`src/rtl/pipe_pkg.sv`:
```
// Shared definitions for the elastic pipeline latches: default bundle widths,
// the bubble control word and the EX/M/WB control field layout.
package pipe_pkg;

  localparam int DATA_W_DEF = 32;
  localparam int CTRL_W_DEF = 8;

  // Control bundle layout, most significant field first: {ex, m, wb}
  localparam int CTRL_EX_W = 4;
  localparam int CTRL_M_W  = 2;
  localparam int CTRL_WB_W = 2;

  localparam logic [CTRL_W_DEF-1:0] CTRL_NOP = '0;

  function automatic logic [CTRL_W_DEF-1:0] pack_ctrl(
    input logic [CTRL_EX_W-1:0] ex,
    input logic [CTRL_M_W-1:0]  m,
    input logic [CTRL_WB_W-1:0] wb
  );
    return {ex, m, wb};
  endfunction

endpackage

```
`src/rtl/pipe_latch_elastic_if.sv`:
```
// Handshake bundle between two pipeline stages through one elastic latch.
interface pipe_latch_elastic_if #(
  parameter int DATA_W = 32,
  parameter int CTRL_W = 8
);
  // A transfer happens on an edge where valid and ready are both high; valid
  // must not wait on ready, and the producer holds its bundle until it is taken.
  logic              in_valid;
  logic              in_ready;
  logic [DATA_W-1:0] in_data;
  logic [CTRL_W-1:0] in_ctrl;
  logic              out_valid;
  logic              out_ready;
  logic [DATA_W-1:0] out_data;
  logic [CTRL_W-1:0] out_ctrl;

  modport slave (
    input  in_valid, in_data, in_ctrl, out_ready,
    output in_ready, out_valid, out_data, out_ctrl
  );

  modport master (
    output in_valid, in_data, in_ctrl, out_ready,
    input  in_ready, out_valid, out_data, out_ctrl
  );
endinterface

```
`src/rtl/pipe_slot_array.sv`:
```
// DEPTH x W register array: one synchronous write port, one asynchronous read port.
module pipe_slot_array #(
  parameter int DEPTH = 2,
  parameter int W     = 40,
  parameter int PTR_W = 1
) (
  input  logic             clock,
  input  logic             we,
  input  logic [PTR_W-1:0] waddr,
  input  logic [W-1:0]     wdata,
  input  logic [PTR_W-1:0] raddr,
  output logic [W-1:0]     rdata
);

  logic [W-1:0] mem [DEPTH];

  always_ff @(posedge clock) begin
    if (we) mem[waddr] <= wdata;
  end

  assign rdata = mem[raddr];

endmodule

```
`src/rtl/pipe_latch_elastic.sv`:
```
// Elastic pipeline latch: DEPTH-entry FIFO with valid/ready, flush and bubble
// insertion. Define PIPE_STALL_CNT_EN to add the saturating stall_cnt output.
module pipe_latch_elastic
  import pipe_pkg::*;
#(
  parameter int DATA_W = DATA_W_DEF,
  parameter int CTRL_W = CTRL_W_DEF,
  parameter int DEPTH  = 2,
  parameter int CNT_W  = 16
) (
  input  logic                       clock,
  input  logic                       reset,
  input  logic                       flush,
  pipe_latch_elastic_if.slave        bus,
`ifdef PIPE_STALL_CNT_EN
  output logic [CNT_W-1:0]           stall_cnt,
`endif
  output logic [$clog2(DEPTH+1)-1:0] occupancy
);

  localparam int OCC_W = $clog2(DEPTH + 1);
  localparam int PTR_W = (DEPTH > 1) ? $clog2(DEPTH) : 1;
  localparam int SLOT_W = CTRL_W + DATA_W;

  logic [PTR_W-1:0]  wr_ptr;
  logic [PTR_W-1:0]  rd_ptr;
  logic              push;
  logic              pop;
  logic [SLOT_W-1:0] head;

  function automatic logic [PTR_W-1:0] ptr_next(input logic [PTR_W-1:0] p);
    return (p == PTR_W'(DEPTH - 1)) ? '0 : p + PTR_W'(1);
  endfunction

  // in_ready depends only on registered occupancy, never on out_ready
  assign bus.in_ready  = (occupancy != OCC_W'(DEPTH));
  assign bus.out_valid = (occupancy != '0);

  assign push = bus.in_valid & bus.in_ready & ~flush;
  assign pop  = bus.out_valid & bus.out_ready & ~flush;

  always_ff @(posedge clock) begin
    if (reset || flush) begin
      wr_ptr    <= '0;
      rd_ptr    <= '0;
      occupancy <= '0;
    end else begin
      if (push) wr_ptr <= ptr_next(wr_ptr);
      if (pop)  rd_ptr <= ptr_next(rd_ptr);
      case ({push, pop})
        2'b10:   occupancy <= occupancy + OCC_W'(1);
        2'b01:   occupancy <= occupancy - OCC_W'(1);
        default: occupancy <= occupancy;
      endcase
    end
  end

  pipe_slot_array #(
    .DEPTH (DEPTH),
    .W     (SLOT_W),
    .PTR_W (PTR_W)
  ) u_slots (
    .clock (clock),
    .we    (push & ~reset),
    .waddr (wr_ptr),
    .wdata ({bus.in_ctrl, bus.in_data}),
    .raddr (rd_ptr),
    .rdata (head)
  );

  // Stale slot contents are masked so an empty latch always emits a bubble
  always_comb begin
    bus.out_data = '0;
    bus.out_ctrl = CTRL_W'(CTRL_NOP);
    if (bus.out_valid) begin
      bus.out_data = head[DATA_W-1:0];
      bus.out_ctrl = head[SLOT_W-1:DATA_W];
    end
  end

`ifdef PIPE_STALL_CNT_EN
  // Counts head-blocked cycles; survives flush so stall statistics persist
  always_ff @(posedge clock) begin
    if (reset) begin
      stall_cnt <= '0;
    end else if (bus.out_valid && !bus.out_ready && !(&stall_cnt)) begin
      stall_cnt <= stall_cnt + CNT_W'(1);
    end
  end
`endif

endmodule

```
`src/flat_wrapper.sv`:
```
// flat-port wrapper written by rule: the top's interface ports become plain ports
module pipe_latch_elastic_flat import pipe_pkg::*;
#(
  parameter int DATA_W = DATA_W_DEF,
  parameter int CTRL_W = CTRL_W_DEF,
  parameter int DEPTH  = 2,
  parameter int CNT_W  = 16
)
  (clock, reset, flush, occupancy, bus_in_valid, bus_in_data, bus_in_ctrl, bus_out_ready, bus_in_ready, bus_out_valid, bus_out_data, bus_out_ctrl);
  pipe_latch_elastic_if #(.DATA_W(DATA_W), .CTRL_W(CTRL_W)) bus_i ();
  input  logic clock;
  input  logic reset;
  input  logic flush;
  output logic [$clog2(DEPTH+1)-1:0] occupancy;
  input wire logic [$bits(bus_i.in_valid)-1:0] bus_in_valid;
  input wire logic [$bits(bus_i.in_data)-1:0] bus_in_data;
  input wire logic [$bits(bus_i.in_ctrl)-1:0] bus_in_ctrl;
  input wire logic [$bits(bus_i.out_ready)-1:0] bus_out_ready;
  output wire logic [$bits(bus_i.in_ready)-1:0] bus_in_ready;
  output wire logic [$bits(bus_i.out_valid)-1:0] bus_out_valid;
  output wire logic [$bits(bus_i.out_data)-1:0] bus_out_data;
  output wire logic [$bits(bus_i.out_ctrl)-1:0] bus_out_ctrl;
  assign bus_i.in_valid = bus_in_valid;
  assign bus_i.in_data = bus_in_data;
  assign bus_i.in_ctrl = bus_in_ctrl;
  assign bus_i.out_ready = bus_out_ready;
  assign bus_in_ready = bus_i.in_ready;
  assign bus_out_valid = bus_i.out_valid;
  assign bus_out_data = bus_i.out_data;
  assign bus_out_ctrl = bus_i.out_ctrl;
  pipe_latch_elastic #(.DATA_W(DATA_W), .CTRL_W(CTRL_W), .DEPTH(DEPTH), .CNT_W(CNT_W)) u_core (.clock(clock), .reset(reset), .flush(flush), .bus(bus_i), .occupancy(occupancy));
endmodule
```
`config.mk`:
```
export PLATFORM = asap7
export DESIGN_NAME = pipe_latch_elastic_flat
export DESIGN_NICKNAME = d
export VERILOG_FILES = /design/src/rtl/pipe_pkg.sv /design/src/rtl/pipe_latch_elastic_if.sv /design/src/rtl/pipe_slot_array.sv /design/src/rtl/pipe_latch_elastic.sv /design/src/flat_wrapper.sv
export SDC_FILE = /design/constraint.sdc
export NUM_CORES = 1
export LEC_CHECK = 0
export BUFFER_PORTS_ARGS = -buffer_cell BUFx2_ASAP7_75t_R
export CAP_MARGIN = 10
export CORE_AREA = 1 1 11.2 11.4
export CORNER = BC
export CTS_BUF_LIST = BUFx4_ASAP7_75t_R BUFx8_ASAP7_75t_R BUFx16f_ASAP7_75t_R
export CTS_CLUSTER_SIZE = 40
export DETAILED_ROUTE_END_ITERATION = 8
export DIE_AREA = 0 0 12.2 12.4
export PLACE_DENSITY = 0.89
export SLEW_MARGIN = 5
export SYNTH_ARGS = -nofsm -noshare
export SYNTH_HDL_FRONTEND = slang
export SYNTH_SLANG_ARGS = --single-unit
```
`constraint.sdc`:
```
# times in ps, capacitances in fF
create_clock -name clock -period 210 [get_ports clock]
set_clock_uncertainty 5 [all_clocks]
set_input_delay 10.5 -clock clock [delete_from_list [all_inputs] [get_ports clock]]
set_output_delay 10.5 -clock clock [all_outputs]
set_load 5 [all_outputs]
```
==> results of run 1 <==
flip-flops by register name (all words and copies together) (netlist names), named ones only:
| signal | flops |
|---|---|
| u_core.wr_ptr | 1 |
| u_core.occupancy | 2 |
| u_core.rd_ptr | 1 |
| u_core.u_slots.mem | 80 |
Yosys cell counts, drive strengths merged:
cell,number
AO211,1
DFFHQN,85
BUF,37
AND3,2
AOI21,40
OA21,43
AO221,1
AO21,42
OA211,42
XOR2,1
INV,45
AND2,6
AND4,1
NAND2,83
OR3,2
NOR2,2
repair_timing:
item,in CTS,in global routing
setup buffers,2,0
hold buffers,118,51
gates cloned,0,0
setup endpoints to repair,41,40
pin swaps,0,3
endpoints found under the hold margin,85,33
resized for setup,4,6
area by class of cell:
cell class	instances	area share [%]
clock buffer	13	1.89
clock inverter	3	0.300
inverter	45	2.60
multi-input combinational	266	34.4
sequential	85	31.9
tap	76	2.85
timing repair buffer	268	26.1
layer usage:
layer	global-route usage, %	up-vias	part of all wire (%)
M1	-	1924	-
M4	3.58	63	9.5
M6	0	0	0
M2	20.1	2467	36
M5	3.27	0	3.8
M3	19.8	273	51
M7	0	-	0
kinds of logic after synthesis:
logic type | after synthesis | share of synthesized area, %
AO/OA/AOI/OAI | 169 | 32.0
buffers and inverters | 82 | 9.19
AND/OR/NAND/NOR | 96 | 14.9
flip-flops | 85 | 43.6
XOR/XNOR | 1 | 0.282
worst paths after layout:
check                             from                        end
max                      u_core.wr_ptr  u_core.u_slots.mem[0][35]
min                     bus_in_ctrl[5]  u_core.u_slots.mem[1][37]
max reg2reg              u_core.wr_ptr  u_core.u_slots.mem[0][35]
min reg2reg  u_core.u_slots.mem[1][27]  u_core.u_slots.mem[1][27]
power by group:
part	switching (mW)	leakage (nW)	internal (mW)
Sequential	0.106	12.7	0.816
Clock	0.210	1.30	0.175
Combinational	0.212	33.5	0.331
Total	0.529	47.6	1.32
worst min-delay path, delay by kind of cell:
kind	cells	cell delay, ps
AO/OA/AOI/OAI	1	16
buffers and inverters	4	47
==> results.json, run 1 <==
{
  "outcome": "finished, violations left",
  "violated_checks": "negative setup slack",
  "dpl_worst_slack_ps": 23.8,
  "placed_cell_area_um2": 63.4,
  "rsz0062_at_grt": "yes",
  "worst-r2r-cell-count": 4,
  "worst_skew_pair.late_latency_ps": 47,
  "fmax_mhz": 4270,
  "final_net_count": 720,
  "number_of_global_route_vias_before_repair": 4438,
  "fin_worst_hold_slack_ps": 7.19,
  "synth.cell_area_um2": 56.8,
  "worst_path_max_stage_delay_ps": 51,
  "wirelength_m2_um": 439,
  "ir_worst_vdd_mv": 9.73,
  "fin_area_um2": 77.9,
  "die_w_um": 12.2,
  "gp_congestion": 0.541,
  "wl_per_cell_um": 1.63,
  "synth_top_cells_by_area": "DFFHQNx1_ASAP7_75t_R 44%, NAND2x1_ASAP7_75t_R 13%, OA211x2_ASAP7_75t_R 8.6%",
  "timing.slew.headroom_pct": 51.5,
  "fin_crit_sh_pct": 111,
  "post-synth-top-area-fraction_pct": 43.6,
  "layout.cells.most_common": "BUFx2_ASAP7_75t_R",
  "critical_path.n_buffers_inverters": 2,
  "hpwlAfterDp_um": 694,
  "area_of_combinational_cells_with_multiple_inputs_um2": 26.8,
  "synth_sequential_area_ratio_pct": 43.6,
  "n_fill_cell": 462,
  "synth.ff_latch_count": 85,
  "critPathMaxFanout": 43,
  "post-place-cells": 569,
  "cpLargestDelayFamily": "simple AND/OR/NAND/NOR gates",
  "antenna_violating_nets_post_route": 0,
  "setup-violations-final": 50,
  "totalNegativeSetupSlack_ps": -653,
  "hold_viol_final": 0,
  "static-leakage-power_nw": 47.6,
  "timing.hold.worst.class": "in2reg",
  "postSynthCellCount": 433,
  "ctsHtreeMaxLevel": 3,
  "setup.reg_to_reg.worst_slack_ps": -24,
  "synth_fp_nets": 478,
  "wl_m4_um": 117,
  "top_level_ports": 89,
  "mostFrequentLayoutCells": "256 x BUFx2_ASAP7_75t_R, 83 x NAND2x1_ASAP7_75t_R, 82 x DFFHQNx1_ASAP7_75t_R",
  "critical_path_depth": 4,
  "fin_ws_ps": -24.1,
  "diodes": 0,
  "height_of_the_die_um": 12.4,
  "report.power.total_mw": 1.85,
  "timing.final.max_slew_violations": 0,
  "clock-root-buffer": "BUFx4_ASAP7_75t_R",
  "endpoint_class_of_the_critical_path": "flop",
  "netlist.top_cell.by_area": "DFFHQNx1_ASAP7_75t_R",
  "start_util_pct": 54.5,
  "buffer_ports.inserted": 88,
  "worstPathCellList": "BUFx6f, AND2x4, AO21x1, BUFx2",
  "globalRouteTotalUtil_pct": 9.57,
  "row_cnt": 38,
  "grt_start_max_net_pins": 61,
  "synth_area_per_cell_um2": 0.131,
  "category_of_the_worst_setup_path_launch_point": "flop",
  "grt.overflow.total": 0,
  "layout.cells.non_filler": 756,
  "clock-sinks": 85,
  "tritoncts_clock_tree": "done",
  "worst_setup_hold_path_clk_slew_ps": 21,
  "final_core_utilization_pct": 74.7,
  "via_count": 4727,
  "min_path_cells": 5,
  "critical_path.slowest_cell": "AND2x4_ASAP7_75t_R",
  "firstDrtPassIters": 4,
  "ctsLongestPathBuffers": 2,
  "maxCapViolCount": 0,
  "syn_to_final_growth_pct": 37.1,
  "critical_path_class": "reg2reg",
  "global_route_wire_length_before_repair_um": 1910,
  "fp.dieArea_um2": 151,
  "period_minus_slack_ps": 234,
  "route.m3.wl_um": 630,
  "tritoncts.num_buffers": 9,
  "drt_drc_violations_left": 0,
  "yosys_warnings": 1,
  "drt_wl_total_um": 1230,
  "first_iter_violations": 110,
  "coreArea_um2": 104,
  "synthDistinctLibCells": 23,
  "regArea_um2": 24.8,
  "critPathArrivalTime_ps": 276,
  "route.detailed.vias_per_inst": 6.25,
  "cellPowerDensity_nw_per_um2": 23800,
  "tightestPinTransition_ps": 155,
  "ratio_of_cells_with_drive_above_1_in_the_final_layout_pct": 57.6,
  "req_time_crit_path_ps": 252
}
No activity file was read; power rests on OpenSTA's default activity.
==> run 2: changes to the inputs <==
Settings changed: RECOVER_POWER set to 25.
==> run 2 against run 1 <==
The run still ends with negative setup slack unresolved. Register-to-register slack worse by 2 ps. Die area did not move. Worst setup slack got worse by 2.0 ps. Sequential cell count stayed put. Via count increased by 0.11%. Sequential power barely moved. Count of clock-buffer cells in the layout did not move. Utilization fell by 0.084 points. Critical path depth stayed put. Critical endpoint unchanged. Cell area decreased by 0.11%. First-iteration DRC count decreased by 9.1%. Combinational power hardly changed.
==> results.json, run 2 (synthesis results as in run 1) <==
{
  "outcome": "finished, violations left",
  "violated_checks": "negative setup slack",
  "syn_to_final_growth_pct": 36.9,
  "wl_per_cell_um": 1.64,
  "tightestPinTransition_ps": 155,
  "hold_viol_final": 0,
  "totalNegativeSetupSlack_ps": -682,
  "firstDrtPassIters": 4,
  "final_net_count": 720,
  "largest_register_ff_count": 80,
  "timing.final.max_slew_violations": 0,
  "worst_path_max_stage_delay_ps": 51,
  "worstPathCellList": "BUFx6f, AND2x4, AO21x1, BUFx2",
  "number_of_global_route_vias_before_repair": 4438,
  "fin_worst_hold_slack_ps": 7.09,
  "fin_ws_ps": -26.0,
  "top_regs": "u_core.u_slots.mem x80, u_core.occupancy x2",
  "route.m3.wl_um": 632,
  "critical_path.slowest_cell": "AND2x4_ASAP7_75t_R",
  "fin_crit_sh_pct": 112,
  "mostFrequentLayoutCells": "258 x BUFx2_ASAP7_75t_R, 83 x NAND2x1_ASAP7_75t_R, 82 x DFFHQNx1_ASAP7_75t_R",
  "timing.slew.headroom_pct": 51.6,
  "diodes": 0,
  "coreArea_um2": 104,
  "grt_start_max_net_pins": 61,
  "start_util_pct": 54.5,
  "setup.reg_to_reg.worst_slack_ps": -26,
  "row_cnt": 38,
  "period_minus_slack_ps": 236,
  "via_count": 4732,
  "grt.overflow.total": 0,
  "fp.dieArea_um2": 151,
  "drt_drc_violations_left": 0,
  "ctsHtreeMaxLevel": 3,
  "tritoncts.num_buffers": 9,
  "worst_skew_pair.late_latency_ps": 47,
  "top_register": "u_core.u_slots.mem",
  "ctsLongestPathBuffers": 2,
  "rsz0062_at_grt": "yes",
  "ir_worst_vdd_mv": 9.71,
  "layout.cells.non_filler": 756,
  "gp_congestion": 0.541,
  "maxCapViolCount": 0,
  "clock-root-buffer": "BUFx4_ASAP7_75t_R",
  "antenna_violating_nets_post_route": 0,
  "timing.hold.worst.class": "in2reg",
  "hpwlAfterDp_um": 694,
  "first_iter_violations": 100,
  "category_of_the_worst_setup_path_launch_point": "flop",
  "top_level_ports": 89,
  "fmax_mhz": 4240,
  "critPathMaxFanout": 43,
  "endpoint_class_of_the_critical_path": "flop",
  "die_w_um": 12.2,
  "critPathArrivalTime_ps": 278,
  "route.detailed.vias_per_inst": 6.26,
  "post-place-cells": 569,
  "cellPowerDensity_nw_per_um2": 23800,
  "clock-sinks": 85,
  "req_time_crit_path_ps": 252,
  "critical_path_class": "reg2reg",
  "global_route_wire_length_before_repair_um": 1910,
  "setup-violations-final": 50,
  "ratio_of_cells_with_drive_above_1_in_the_final_layout_pct": 57.6,
  "height_of_the_die_um": 12.4,
  "wl_m4_um": 117,
  "tritoncts_clock_tree": "done",
  "globalRouteTotalUtil_pct": 9.57,
  "drt_wl_total_um": 1240,
  "layout.cells.most_common": "BUFx2_ASAP7_75t_R",
  "static-leakage-power_nw": 47.3,
  "buffer_ports.inserted": 88,
  "wirelength_m2_um": 441,
  "dpl_worst_slack_ps": 23.8,
  "worst_setup_hold_path_clk_slew_ps": 21
}
[run 2: cell count changes in the layout (fill, tap and decap cells not counted)]
| cell | change |
|---|---|
| BUFx2_ASAP7_75t_R | +2 |
| BUFx3_ASAP7_75t_R | -1 |
| BUFx6f_ASAP7_75t_R | -1 |
[run 2: worst paths after layout]
path,cells past startpoint,startpoint,end
min,5,bus_in_ctrl[5],u_core.u_slots.mem[1][37]
max,4,u_core.wr_ptr,u_core.u_slots.mem[0][35]
max reg2reg,4,u_core.wr_ptr,u_core.u_slots.mem[0][35]
min reg2reg,2,u_core.u_slots.mem[1][27],u_core.u_slots.mem[1][27]
[run 2: metal layers]
| layer | up-vias | track usage (%) | part of all wire [%] |
|---|---|---|---|
| M1 | 1924 | - | - |
| M2 | 2471 | 20.1 | 36 |
| M3 | 271 | 19.8 | 51 |
| M4 | 66 | 3.58 | 9.5 |
| M5 | 0 | 3.27 | 3.8 |
| M6 | 0 | 0 | 0 |
| M7 | - | 0 | 0 |
[run 2: cell type report]
type | count | area (um2)
Clock buffer | 13 | 1.47
Sequential cell | 85 | 24.8
Inverter | 45 | 2.03
Tap cell | 76 | 2.22
Clock inverter | 3 | 0.233
Timing Repair Buffer | 268 | 20.2
Multi-Input combinational cell | 266 | 26.8
Fill cell | 465 | 26.4
[run 2: stage by stage]
stage / utilization, % / instance area (um2) / power (mW)
final: 74.7 / 77.8 / 1.85
after detailed placement: 60.9 / 63.4 / 1.36
after floorplan: - / 56.8 / 1.30
after global placement: 60.9 / 63.4 / 1.35
after global routing: 74.7 / 77.8 / 1.90
after CTS: 71.0 / 73.9 / 1.81
[run 2: repair_timing]
action,in CTS,in global routing
gates cloned,0,0
endpoints found under the hold margin,85,33
setup buffers,2,0
pin swaps,0,3
gates resized for setup,4,6
setup endpoints to repair,41,40
hold buffers,118,51
[run 2: power breakdown]
part           total, mW  switching [mW]  internal (mW)
registers          0.922           0.106          0.816
logic              0.544           0.213          0.331
clock network      0.386           0.210          0.175
total               1.85           0.529           1.32
[run 2: worst max-delay path, delay by kind of cell (launching register included)]
family          cells  cell delay [ps]
flops               1               46
buf+inv             2               36
compound gates      1               27
simple gates        1               51
